## src/rtl/fpu_normalizer.sv

```systemverilog
// Normalise/round/pack stage behind the fpu add/sub datapath; one left shift per cycle, subnormals flush to zero.
// Optional round-to-nearest-even is enabled by defining FPU_NORM_ROUND_EN (default build truncates).
module fpu_normalizer #(
    parameter int bitness = 32,
    localparam int EW   = (bitness == 16) ? 5 : 8,
    localparam int MW   = (bitness == 16) ? 10 : 23,
    localparam int BIAS = (bitness == 16) ? 15 : 127
) (
    input  logic                clock,
    input  logic                reset,
    input  logic                in_rdy,
    output logic                in_ack,
    input  logic                in_sign,
    input  logic [EW+1:0]       in_exp,
    input  logic [MW+4:0]       in_mant,
    output logic                out_rdy,
    input  logic                out_ack,
    output logic [bitness-1:0]  result,
    output logic                flag_zero,
    output logic                flag_ovf,
    output logic                flag_unf,
    output logic [2:0]          dbg_state_o
);

    // Handshakes: in_ack is a one-cycle pulse registered on the edge that captures in_*;
    // out_rdy stays high with result/flags frozen until out_ack is sampled high alongside it.

    typedef enum logic [2:0] {
        S_IDLE    = 3'd0,
        S_CHECK   = 3'd1,
        S_SHIFT_L = 3'd2,
        S_ROUND   = 3'd3,
        S_PACK    = 3'd4,
        S_OUTPUT  = 3'd5
    } state_t;

    localparam logic signed [EW+1:0] EXP_ONE  = (EW+2)'(1);
    localparam logic signed [EW+1:0] EXP_MAX  = (EW+2)'(BIAS);
    localparam logic signed [EW+1:0] EXP_MIN  = (EW+2)'(1 - BIAS);
    localparam logic signed [EW+1:0] EXP_BIAS = (EW+2)'(BIAS);

    state_t                 state_q, state_d;
    logic                   sign_q, sign_d;
    logic signed [EW+1:0]   exp_q, exp_d;
    logic [MW+4:0]          mant_q, mant_d;
    logic                   zero_q, zero_d;
    logic                   in_ack_q, in_ack_d;
    logic                   out_rdy_q, out_rdy_d;
    logic [bitness-1:0]     result_q, result_d;
    logic                   flag_zero_q, flag_zero_d;
    logic                   flag_ovf_q, flag_ovf_d;
    logic                   flag_unf_q, flag_unf_d;

    logic [EW-1:0]          exp_field;
`ifdef FPU_NORM_ROUND_EN
    logic                   round_inc;
    logic [MW+4:0]          mant_round;
`endif

    always_ff @(posedge clock) begin
        if (reset) begin
            state_q     <= S_IDLE;
            sign_q      <= 1'b0;
            exp_q       <= '0;
            mant_q      <= '0;
            zero_q      <= 1'b0;
            in_ack_q    <= 1'b0;
            out_rdy_q   <= 1'b0;
            result_q    <= '0;
            flag_zero_q <= 1'b0;
            flag_ovf_q  <= 1'b0;
            flag_unf_q  <= 1'b0;
        end else begin
            state_q     <= state_d;
            sign_q      <= sign_d;
            exp_q       <= exp_d;
            mant_q      <= mant_d;
            zero_q      <= zero_d;
            in_ack_q    <= in_ack_d;
            out_rdy_q   <= out_rdy_d;
            result_q    <= result_d;
            flag_zero_q <= flag_zero_d;
            flag_ovf_q  <= flag_ovf_d;
            flag_unf_q  <= flag_unf_d;
        end
    end

    always_comb begin
        state_d     = state_q;
        sign_d      = sign_q;
        exp_d       = exp_q;
        mant_d      = mant_q;
        zero_d      = zero_q;
        in_ack_d    = 1'b0;
        out_rdy_d   = out_rdy_q;
        result_d    = result_q;
        flag_zero_d = flag_zero_q;
        flag_ovf_d  = flag_ovf_q;
        flag_unf_d  = flag_unf_q;
        exp_field   = EW'(exp_q + EXP_BIAS);
`ifdef FPU_NORM_ROUND_EN
        round_inc   = mant_q[2] & (mant_q[1] | mant_q[0] | mant_q[3]);
        mant_round  = mant_q + {{(MW+1){1'b0}}, round_inc, 3'b000};
`endif

        case (state_q)
            S_IDLE: begin
                if (in_rdy) begin
                    sign_d      = in_sign;
                    exp_d       = in_exp;
                    mant_d      = in_mant;
                    zero_d      = 1'b0;
                    flag_zero_d = 1'b0;
                    flag_ovf_d  = 1'b0;
                    flag_unf_d  = 1'b0;
                    in_ack_d    = 1'b1;
                    state_d     = S_CHECK;
                end
            end

            S_CHECK: begin
                if (mant_q == '0) begin
                    zero_d  = 1'b1;
                    state_d = S_PACK;
                end else if (mant_q[MW+4]) begin
                    // Carry out of the adder: fold the dropped bit into sticky.
                    mant_d  = {1'b0, mant_q[MW+4:2], mant_q[1] | mant_q[0]};
                    exp_d   = exp_q + EXP_ONE;
                    state_d = S_ROUND;
                end else if (!mant_q[MW+3]) begin
                    state_d = S_SHIFT_L;
                end else begin
                    state_d = S_ROUND;
                end
            end

            S_SHIFT_L: begin
                // Nonzero mantissa with no carry guarantees termination within MW+3 shifts.
                mant_d = {mant_q[MW+3:0], 1'b0};
                exp_d  = exp_q - EXP_ONE;
                if (mant_q[MW+2]) begin
                    state_d = S_ROUND;
                end
            end

            S_ROUND: begin
`ifdef FPU_NORM_ROUND_EN
                if (mant_round[MW+4]) begin
                    mant_d = {1'b0, mant_round[MW+4:1]};
                    exp_d  = exp_q + EXP_ONE;
                end else begin
                    mant_d = mant_round;
                end
`endif
                state_d = S_PACK;
            end

            S_PACK: begin
                if (zero_q) begin
                    result_d    = {sign_q, {(bitness-1){1'b0}}};
                    flag_zero_d = 1'b1;
                end else if (exp_q > EXP_MAX) begin
                    result_d   = {sign_q, {EW{1'b1}}, {MW{1'b0}}};
                    flag_ovf_d = 1'b1;
                end else if (exp_q < EXP_MIN) begin
                    result_d    = {sign_q, {(bitness-1){1'b0}}};
                    flag_unf_d  = 1'b1;
                    flag_zero_d = 1'b1;
                end else begin
                    result_d = {sign_q, exp_field, mant_q[MW+2:3]};
                end
                state_d = S_OUTPUT;
            end

            S_OUTPUT: begin
                // First OUTPUT cycle raises out_rdy; the ack is only honoured once it is visible.
                if (!out_rdy_q) begin
                    out_rdy_d = 1'b1;
                end else if (out_ack) begin
                    out_rdy_d = 1'b0;
                    state_d   = S_IDLE;
                end
            end

            default: begin
                state_d = S_IDLE;
            end
        endcase
    end

    assign in_ack      = in_ack_q;
    assign out_rdy     = out_rdy_q;
    assign result      = result_q;
    assign flag_zero   = flag_zero_q;
    assign flag_ovf    = flag_ovf_q;
    assign flag_unf    = flag_unf_q;
    assign dbg_state_o = state_q;

endmodule

```

## config.mk

```make
export PLATFORM = ihp-sg13g2
export DESIGN_NAME = fpu_normalizer
export DESIGN_NICKNAME = d
export VERILOG_FILES = /design/src/rtl/fpu_normalizer.sv
export SDC_FILE = /design/constraint.sdc
export NUM_CORES = 1
export LEC_CHECK = 0
export ABC_CLOCK_PERIOD_IN_PS = 2700
export BUFFER_PORTS_ARGS = -buffer_cell sg13g2_buf_2
export CAP_MARGIN = 0
export CORE_ASPECT_RATIO = 0.6
export CORE_UTILIZATION = 45
export DETAILED_ROUTE_END_ITERATION = 6
export PLACE_DENSITY = 0.67
export REMOVE_ABC_BUFFERS = 1
export SLEW_MARGIN = 20
export SYNTH_ARGS = -nofsm -noshare
export SYNTH_HDL_FRONTEND = slang
export SYNTH_SLANG_ARGS = --single-unit
```

## constraint.sdc

```tcl
create_clock -name clock -period 2.7 [get_ports clock]
set_input_delay 0.405 -clock clock [delete_from_list [all_inputs] [get_ports clock]]
set_output_delay 0.405 -clock clock [all_outputs]
set_load 0.05 [all_outputs]
```

==> summary.txt, run 1 <==
Placed design
  • Buffers on Ports: 82
  • HPWL Detailed: 15730 um
  • Placed Instances: 699
  • Placement Cell Area: 9449 sq um
  • Global placement routability congestion: 0.5132

Global routing
  • Global router's overall resource usage: 0.09146
  • Largest net degree at the start of global routing: 17
  • Total grt overflow: 0
  • Global-route wire length before repair: 31050 um
  • Vias in the first global route: 4676
  • Initial antenna violation count: 0

Finish
  • Post-Layout Cell Count: 716
  • Filler cells: 1014
  • Layout area overhead: 23.13%
  • Ant diodes: 0
  • Fraction of layout cells with a size suffix above 1: 0.1480
  • Nets@finish: 761
  • Final instance area: 10200 sq um

CTS
  • Post-cts gate resize count: 0
  • # H-tree levels: 4
  • TritonCTS Buffers: 17
  • CTS sink cnt: 80
  • Max Root-Sink Buffers: 2
  • Worst-Skew Late Latency: 0.30 ns
  • # Post-CTS Setup Buffers: 0
  • CTS tree: built
  • Clock-pin slew on the worst setup and hold paths: 0.03 ns
  • Root buffer cell: buf_8
  • Post-CTS Hold Buffers: 0

Timing
  • Fin crit share: 0.7007
  • Slew Limit Headroom: 0.8469
  • Max-fanout violation count: 1
  • Fin Setup TNS: 0 ns
  • Fmax: 0.5286 GHz
  • Tmin final: 1.892 ns
  • Hold Vio Cnt, Final: 0
  • Final Max Slew Viols: 0
  • Final count of negative-setup-slack endpoints: 0
  • Worst Skew: 0.008158 ns
  • RSZ-0062 raised after global routing: false
  • Slew @ Worst Pin: 0.3839 ns

Floorplanning
  • I/O pin count: 83
  • Die ar.: 29440 sq um
  • Rows: 27
  • Starting density of the core: 0.4645
  • Tap cells: 0
  • Die width: 210.1 um
  • Die height: 140.1 um
  • Core area: 17830 sq um

Synthesis
  • Post-synthesis xor/xnor area fraction: 0.003506
  • Synth top area share: 0.4733
  • Simple-gate share of the synthesized area: 0.1637
  • Count leader, synth: dfrbpq_1
  • Post-Syn Instances: 531
  • Largest family of logic cells by synthesized area: compound AO/OA/AOI/OAI gates
  • Sequential element share of the synthesized area: 0.4733
  • FF+latch count, synth: 80
  • Number of library cell types mapped by synthesis: 35
  • Mapped Area: 8283 sq um
  • Main area contributors after synthesis: dfrbpq_1 (47%), a22oi_1 (7.2%), a221oi_1 (6.8%), a21oi_1 (6.8%), nor2_1 (4.6%)
  • Post-synth top area cell: dfrbpq_1
  • Most used DFF post-synth: dfrbpq_1
  • Synth cell count leaders: dfrbpq_1 (80), a21oi_1 (62), a22oi_1 (55)
  • Multiplexer area fraction after synthesis: 0.01096
  • Synth Warn #: 1
  • Post-synthesis average cell area: 15.60 sq um
  • Compound-Gate Fraction of Synth Area: 0.2506

Route
  • Antenna Nets Post-Route: 0
  • WL/cell: 27.56 um
  • DRT Pass-1 Iters: 4
  • Total detailed-routing wirelength: 19730 um
  • Routed via count: 4458
  • Residual DRC: 0
  • Vias/cell: 6.226
  • 1st-iter DRT viols: 266

Power
  • Pwr/cell area: 512.1 nW/um^2
  • Worst VDD drop: 5.128 mV
  • LEAKAGE: 525.3 nW
  • Tot Pwr: 5.223 mW

Critical path
  • Crit Path Class: register to register
  • Element type at the critical path end: register
  • Arr. time, crit path: 2.04 ns
  • CP Data Required Time: 2.85 ns
  • Critical Path Fanout Max: 8
  • CP Launch Type: register

Status
  • Failing checks: max-fanout violations
  • Status: finished, violations left

Run
  • Max_cap viols: 0

Min path
  • Min-delay worst type: primary input to register
flip-flops by register name, indices dropped and copies added (netlist names):
register and flops:
flag_zero 1, exp_q 10, zero_q 1, sign_q 1
result 32, out_rdy 1, in_ack 1, flag_ovf 1
dbg_state_o 3, flag_unf 1, mant_q 28
worst paths after layout:
check | cells after the start | to | from | slack (ns)
hold / removal | 3 | sign_q | in_sign | 0.29
hold reg to reg | 2 | flag_zero | flag_zero | 0.29
setup reg to reg | 8 | mant_q[7] | dbg_state_o[0] | 0.81
setup / recovery | 8 | mant_q[7] | dbg_state_o[0] | 0.81
worst max-delay path, stage by stage, from the launching register on:
cell	delay (ns)
dfrbpq_1	0.25
buf_1	0.19
nand3b_1	0.21
o21ai_1	0.13
nand2_1	0.27
buf_1	0.21
buf_1	0.16
buf_1	0.15
a221oi_1	0.18
placed cells by master (no fill, tap or decap), drive strengths merged, types with 16 or more instances in the layout:
| cell | Yosys | final |
|---|---|---|
| dfrbpq | 80 | 80 |
| a22oi | 55 | 55 |
| tiehi | 1 | 80 |
| nand2 | 24 | 24 |
| a221oi | 39 | 39 |
| nor3 | 16 | 16 |
| o21ai | 30 | 30 |
| inv | 45 | 45 |
| buf | 49 | 155 |
| a21oi | 63 | 63 |
| nor2 | 55 | 55 |
cell families after synthesis:
logic type,count (synthesis)
other cells,1
mux,5
compound gates,192
flops,80
simple gates,157
xor+xnor,2
buf+inv,94
cell type report:
| class | count | area (sq um) | share of cell area |
|---|---|---|---|
| tie cells | 80 | 580.6 | 0.05693 |
| flip-flops and latches | 80 | 3919 | 0.3843 |
| repair buffers | 138 | 1150 | 0.1128 |
| multi-input cells | 356 | 3553 | 0.3483 |
| inverters | 45 | 246.8 | 0.02420 |
| clock buffers | 17 | 749.3 | 0.07347 |
per-stage QoR:
step / setup slack, ns / hold WS [ns] / util
CTS: 0.8420 / 0.2755 / 0.5719
detailed placement: 0.8663 / 0.2867 / 0.5299
global route: 0.6347 / 0.2802 / 0.5719
floorplan: 0.1715 / 0.2708 / -
finish: 0.8081 / 0.2865 / 0.5719
global placement: 0.8963 / 0.2916 / 0.5299
report_power, final:
part / total [mW] / internal (mW) / switching (mW)
sequential: 2.27 / 2.04 / 0.228
clock: 1.28 / 0.886 / 0.389
combinational: 1.68 / 0.559 / 1.12
total: 5.22 / 3.48 / 1.74
per-layer routing:
layer   GRT usage  routed length [um]  vias to the layer above  share of wire
Metal5          0                   1                        -       0.000051
Metal2     0.2080                9285                     2042           0.47
Metal1          -                   -                     2286              -
Metal4  0.0006177                 576                        2          0.029
Metal3     0.1622                9869                      128           0.50
Note: power is estimated with default switching activity, not from simulation.
==> run 2, diff against run 1 <==
Settings changed: ABC_CLOCK_PERIOD_IN_PS 2700 to 1900.
Clock period 2.7 ns to 1.9 ns, I/O delays scaled along.
==> summary.txt, run 2 (synthesized netlist as in run 1, its figures left out) <==
Timing
  • Fin crit share: 0.8914 (+0.1907)
  • Slew Limit Headroom: 0.8560 (+0.009154)
  • Tmin final: 1.694 ns (-0.1982 ns)
  • Final count of negative-setup-slack endpoints: 0 (unchanged)
  • Hold Vio Cnt, Final: 0 (unchanged)
  • Final Max Slew Viols: 0 (unchanged)
  • Fmax: 0.5904 GHz (+12%)
  • RSZ-0062 raised after global routing: false
  • Worst Skew: 0.005399 ns (-0.002759 ns)
  • Slew @ Worst Pin: 0.3610 ns (-0.02295 ns)
  • Max-fanout violation count: 1 (unchanged)

Floorplanning
  • Die width: 210.1 um (unchanged)
  • Rows: 27 (unchanged)
  • Die height: 140.1 um (unchanged)
  • Core area: 17830 sq um (unchanged)
  • I/O pin count: 83 (unchanged)
  • Tap cells: 0 (unchanged)
  • Die ar.: 29440 sq um (unchanged)
  • Starting density of the core: 0.4645 (unchanged)

Finish
  • Nets@finish: 769 (+1.1%)
  • Ant diodes: 0 (unchanged)
  • Largest register FFs: 32 (unchanged)
  • Most frequent cells in the layout: buf_2 (86), dfrbpq_1 (80), tiehi (80)
  • Final core occ: 0.5765 (+0.004579)
  • Fraction of layout cells with a size suffix above 1: 0.1533 (+0.005270)
  • Multi-input gate area: 3553 sq um (unchanged)
  • Leading cell type in the layout, fill and taps excluded: buf_2
  • Filler cells: 995 (-1.9%)
  • Layout area overhead: 24.12%
  • Post-Layout Cell Count: 724 (+1.1%)
  • Register area: 3919 sq um (unchanged)

Route
  • Routed via count: 4445 (-0.29%)
  • Total detailed-routing wirelength: 19790 um (+0.26%)
  • 1st-iter DRT viols: 304 (+14%)
  • Residual DRC: 0 (unchanged)
  • WL/cell: 27.33 um (-0.84%)
  • Antenna Nets Post-Route: 0 (unchanged)
  • DRT Pass-1 Iters: 5 (+1)
  • Vias/cell: 6.140 (-1.4%)

Global routing
  • Global-route wire length before repair: 31200 um (+0.51%)
  • Vias in the first global route: 4750 (+1.6%)
  • Total grt overflow: 0 (unchanged)
  • Initial antenna violation count: 0 (unchanged)
  • Global router's overall resource usage: 0.09272 (+0.001262)
  • Largest net degree at the start of global routing: 17 (unchanged)

Placed design
  • Placed Instances: 707 (+1.1%)
  • Global placement routability congestion: 0.5028 (-2.0%)
  • Buffers on Ports: 82 (unchanged)
  • HPWL Detailed: 15910 um (+1.2%)

Power
  • LEAKAGE: 522.3 nW (-0.58%)
  • Worst VDD drop: 15.44 mV (+200%)
  • Pwr/cell area: 725.8 nW/um^2 (+42%)

Critical path
  • Crit Path Class: register to register
  • Critical Path Fanout Max: 8 (unchanged)
  • CP Launch Type: register
  • Arr. time, crit path: 1.84 ns (-0.20 ns)
  • Element type at the critical path end: register
  • CP Data Required Time: 2.05 ns (-0.80 ns)

CTS
  • Max Root-Sink Buffers: 2 (unchanged)
  • # Post-CTS Setup Buffers: 0 (unchanged)
  • Root buffer cell: buf_8
  • Post-CTS Hold Buffers: 0 (unchanged)
  • Worst-Skew Late Latency: 0.30 ns (about the same)
  • Clock-pin slew on the worst setup and hold paths: 0.03 ns (about the same)
  • Post-cts gate resize count: 0 (unchanged)
  • TritonCTS Buffers: 17 (unchanged)
  • # H-tree levels: 4 (unchanged)
  • CTS tree: built
  • CTS sink cnt: 80 (unchanged)

Run
  • Max_cap viols: 0 (unchanged)

Min path
  • Min-delay worst type: primary input to register

Status
  • Failing checks: max-fanout violations
  • Status: finished, violations left
[run 2: changes by cell type in the layout (fill, tap and decap cells not counted), sizes merged]
cell / before / now
buf: 155 / 163
[run 2: power breakdown]
| group | internal [mW] | switching (mW) |
|---|---|---|
| clock network | 1.26 | 0.543 |
| logic | 0.841 | 1.59 |
| registers | 2.90 | 0.329 |
[run 2: path summary, 6_finish.rpt]
check / slack (ns) / cells past startpoint / endpoint / start
setup / recovery: 0.21 / 8 / mant_q[11] / dbg_state_o[0]
hold / removal: 0.16 / 3 / sign_q / in_sign
hold reg to reg: 0.30 / 2 / sign_q / sign_q
setup reg to reg: 0.21 / 8 / mant_q[11] / dbg_state_o[0]
[run 2: per-stage QoR]
step | cell area [sq um] | hold slack, ns | power (mW) | TNS (ns) | setup WS (ns)
2_1_floorplan | 8299 | 0.2708 | 4.735 | -23.11 | -0.6285
3_3_place_gp | 9531 | 0.2833 | 5.584 | 0 | 0.3449
3_5_place_dp | 9531 | 0.2919 | 5.643 | 0 | 0.2447
4_1_cts | 10280 | 0.1445 | 7.471 | 0 | 0.2277
5_1_grt | 10280 | 0.1434 | 7.889 | 0 | 0.07085
6_report | 10280 | 0.1623 | 7.462 | 0 | 0.2063
[run 2: area by class of cell]
type / instances / area share
flip-flops and latches: 80 / 0.3812
multi-input cells: 356 / 0.3456
repair buffers: 146 / 0.1198
clock buffers: 17 / 0.07289
tie cells: 80 / 0.05648
inverters: 45 / 0.02400
[run 2: routing by layer]
metal	global-route usage	routed length (um)	vias up
Metal5	0	0	-
Metal4	0	652	0
Metal3	0.1644	9846	120
Metal2	0.2116	9285	2028
Metal1	-	-	2297
[run 2: worst max-delay path, cell delays in order (launching register included)]
cell,delay (ns)
dfrbpq_1,0.20
buf_1,0.12
or2_1,0.14
nor2_1,0.21
buf_1,0.23
buf_1,0.20
buf_1,0.19
a22oi_1,0.11
a221oi_1,0.15
==> run 3, diff against run 2 <==
Settings changed: CORE_MARGIN from default to 20.
==> summary.txt, run 3 (synthesized netlist as in run 1, its figures left out) <==
Critical path
  • Crit Path Class: register to register
  • CP Data Required Time: 2.06 ns (about the same)
  • Critical Path Fanout Max: 8 (unchanged)
  • Arr. time, crit path: 1.82 ns (-0.02 ns)
  • Flop-to-flop setup slack: 0.24 ns (+0.04 ns)
  • Element type at the critical path end: register
  • CP Launch Type: register

Timing
  • Final count of negative-setup-slack endpoints: 0 (unchanged)
  • Worst Skew: 0.006729 ns (+0.001330 ns)
  • Hold Vio Cnt, Final: 0 (unchanged)
  • Max-fanout violation count: 1 (unchanged)
  • Slew @ Worst Pin: 0.3540 ns (-0.006995 ns)
  • Final Max Slew Viols: 0 (unchanged)
  • Slew Limit Headroom: 0.8588 (+0.002789)
  • Tmin final: 1.657 ns (-0.03630 ns)
  • Fin crit share: 0.8723 (-0.01911)
  • Fmax: 0.6034 GHz (+2.2%)
  • RSZ-0062 raised after global routing: false

Placed design
  • HPWL Detailed: 15770 um (-0.91%)
  • Global placement routability congestion: 0.5026 (about the same)
  • Buffers on Ports: 82 (unchanged)
  • Placed Instances: 708 (+0.14%)

Global routing
  • Largest net degree at the start of global routing: 17 (unchanged)
  • Initial antenna violation count: 0 (unchanged)
  • Global-route wire length before repair: 30900 um (-0.99%)
  • Vias in the first global route: 4692 (-1.2%)
  • Total grt overflow: 0 (unchanged)
  • Global router's overall resource usage: 0.08545 (-0.007272)

Power
  • Sequential power share: 0.433 (about the same)
  • Internal: 4.972 mW (-0.49%)
  • Worst VDD drop: 6.014 mV (-61%)
  • Sw frac: 0.3322 (+0.001969)
  • Comb pwr share: 0.324 (-0.002)
  • Clock power frac: 0.243 (about the same)
  • LEAKAGE: 522.4 nW (about the same)
  • Tot Pwr: 7.447 mW (-0.19%)
  • Pwr/cell area: 725.5 nW/um^2 (about the same)
  • Switching power: 2.474 mW (+0.40%)

Run
  • Max_cap viols: 0 (unchanged)

Finish
  • Nets@finish: 770 (+0.13%)
  • Most frequent cells in the layout: buf_2 (82), dfrbpq_1 (80), tiehi (80)
  • Leading cell type in the layout, fill and taps excluded: buf_2
  • Ant diodes: 0 (unchanged)
  • Largest register FFs: 32 (unchanged)
  • Final core occ: 0.5756 (-0.0009160)
  • Post-Layout Cell Count: 725 (+0.14%)
  • Fraction of layout cells with a size suffix above 1: 0.1462 (-0.007108)
  • Filler cells: 1003 (+0.80%)
  • Layout area overhead: 23.92%

CTS
  • CTS tree: built
  • # H-tree levels: 4 (unchanged)
  • Post-cts gate resize count: 0 (unchanged)
  • CTS sink cnt: 80 (unchanged)
  • Worst-Skew Late Latency: 0.30 ns (about the same)
  • Max Root-Sink Buffers: 2 (unchanged)
  • Post-CTS Hold Buffers: 0 (unchanged)
  • Root buffer cell: buf_8
  • # Post-CTS Setup Buffers: 0 (unchanged)
  • TritonCTS Buffers: 17 (unchanged)
  • Clock-pin slew on the worst setup and hold paths: 0.03 ns (about the same)

Floorplanning
  • Tap cells: 0 (unchanged)
  • Rows: 27 (unchanged)
  • Core area: 17830 sq um (unchanged)
  • I/O pin count: 83 (unchanged)
  • Starting density of the core: 0.4645 (unchanged)
  • Die width: 215.1 um (+2.4%)
  • Die ar.: 31220 sq um (+6.0%)
  • Die height: 145.1 um (+3.6%)

Min path
  • Min-delay worst type: primary input to register

Route
  • Residual DRC: 0 (unchanged)
  • DRT Pass-1 Iters: 4 (-1)
  • Vias/cell: 6.197 (+0.94%)
  • WL/cell: 27.08 um (-0.92%)
  • 1st-iter DRT viols: 298 (-2.0%)
  • Antenna Nets Post-Route: 0 (unchanged)
  • Routed via count: 4493 (+1.1%)
  • Total detailed-routing wirelength: 19630 um (-0.78%)

Status
  • Status: finished, violations left
  • Failing checks: max-fanout violations
run 3: path summary, 6_finish.rpt:
| kind | end | startpoint | depth (start not counted) |
|---|---|---|---|
| hold reg to reg | flag_zero | flag_zero | 2 |
| setup reg to reg | mant_q[12] | dbg_state_o[0] | 8 |
| setup / recovery | mant_q[12] | dbg_state_o[0] | 8 |
| hold / removal | sign_q | in_sign | 3 |
run 3: per-layer routing:
metal	track usage	routed length, um
Metal5	0	14
Metal4	0	647
Metal2	0.1809	8854
Metal3	0.1619	10110
run 3: power groups by stage:
| stage | sequential [mW] | clock [mW] | combinational [mW] |
|---|---|---|---|
| 6_report | 3.23 | 1.81 | 2.41 |
| 3_5_place_dp | 3.24 | 0 | 2.37 |
| 4_1_cts | 3.22 | 1.83 | 2.39 |
| 5_1_grt | 3.28 | 1.89 | 2.65 |
| 3_3_place_gp | 3.23 | 0 | 2.32 |
| 2_1_floorplan | 3.39 | 0 | 1.35 |
run 3: final cells by class:
class	instances	area [sq um]	area share
Inverter	45	246.8	0.02404
Timing Repair Buffer	147	1216	0.1184
Clock buffer	17	749.3	0.07301
Tie cell	80	580.6	0.05657
Multi-Input combinational cell	356	3553	0.3461
Sequential cell	80	3919	0.3818
run 3: stage by stage:
step	hold slack, ns	cell area, sq um	setup slack [ns]	TNS (ns)
2_1_floorplan	0.2708	8299	-0.6285	-23.11
3_3_place_gp	0.2829	9515	0.3865	0
3_5_place_dp	0.2886	9515	0.3096	0
4_1_cts	0.1564	10260	0.2631	0
5_1_grt	0.1617	10260	0.1103	0
6_report	0.1706	10260	0.2426	0
run 3: critical path, cell delays in order, from the launching register on:
cell      delay (ns)
dfrbpq_1        0.25
buf_1           0.18
nand3b_1        0.16
o21ai_1         0.12
nand2_1         0.25
buf_1           0.20
buf_1           0.16
a21oi_1         0.11
a221oi_1        0.10
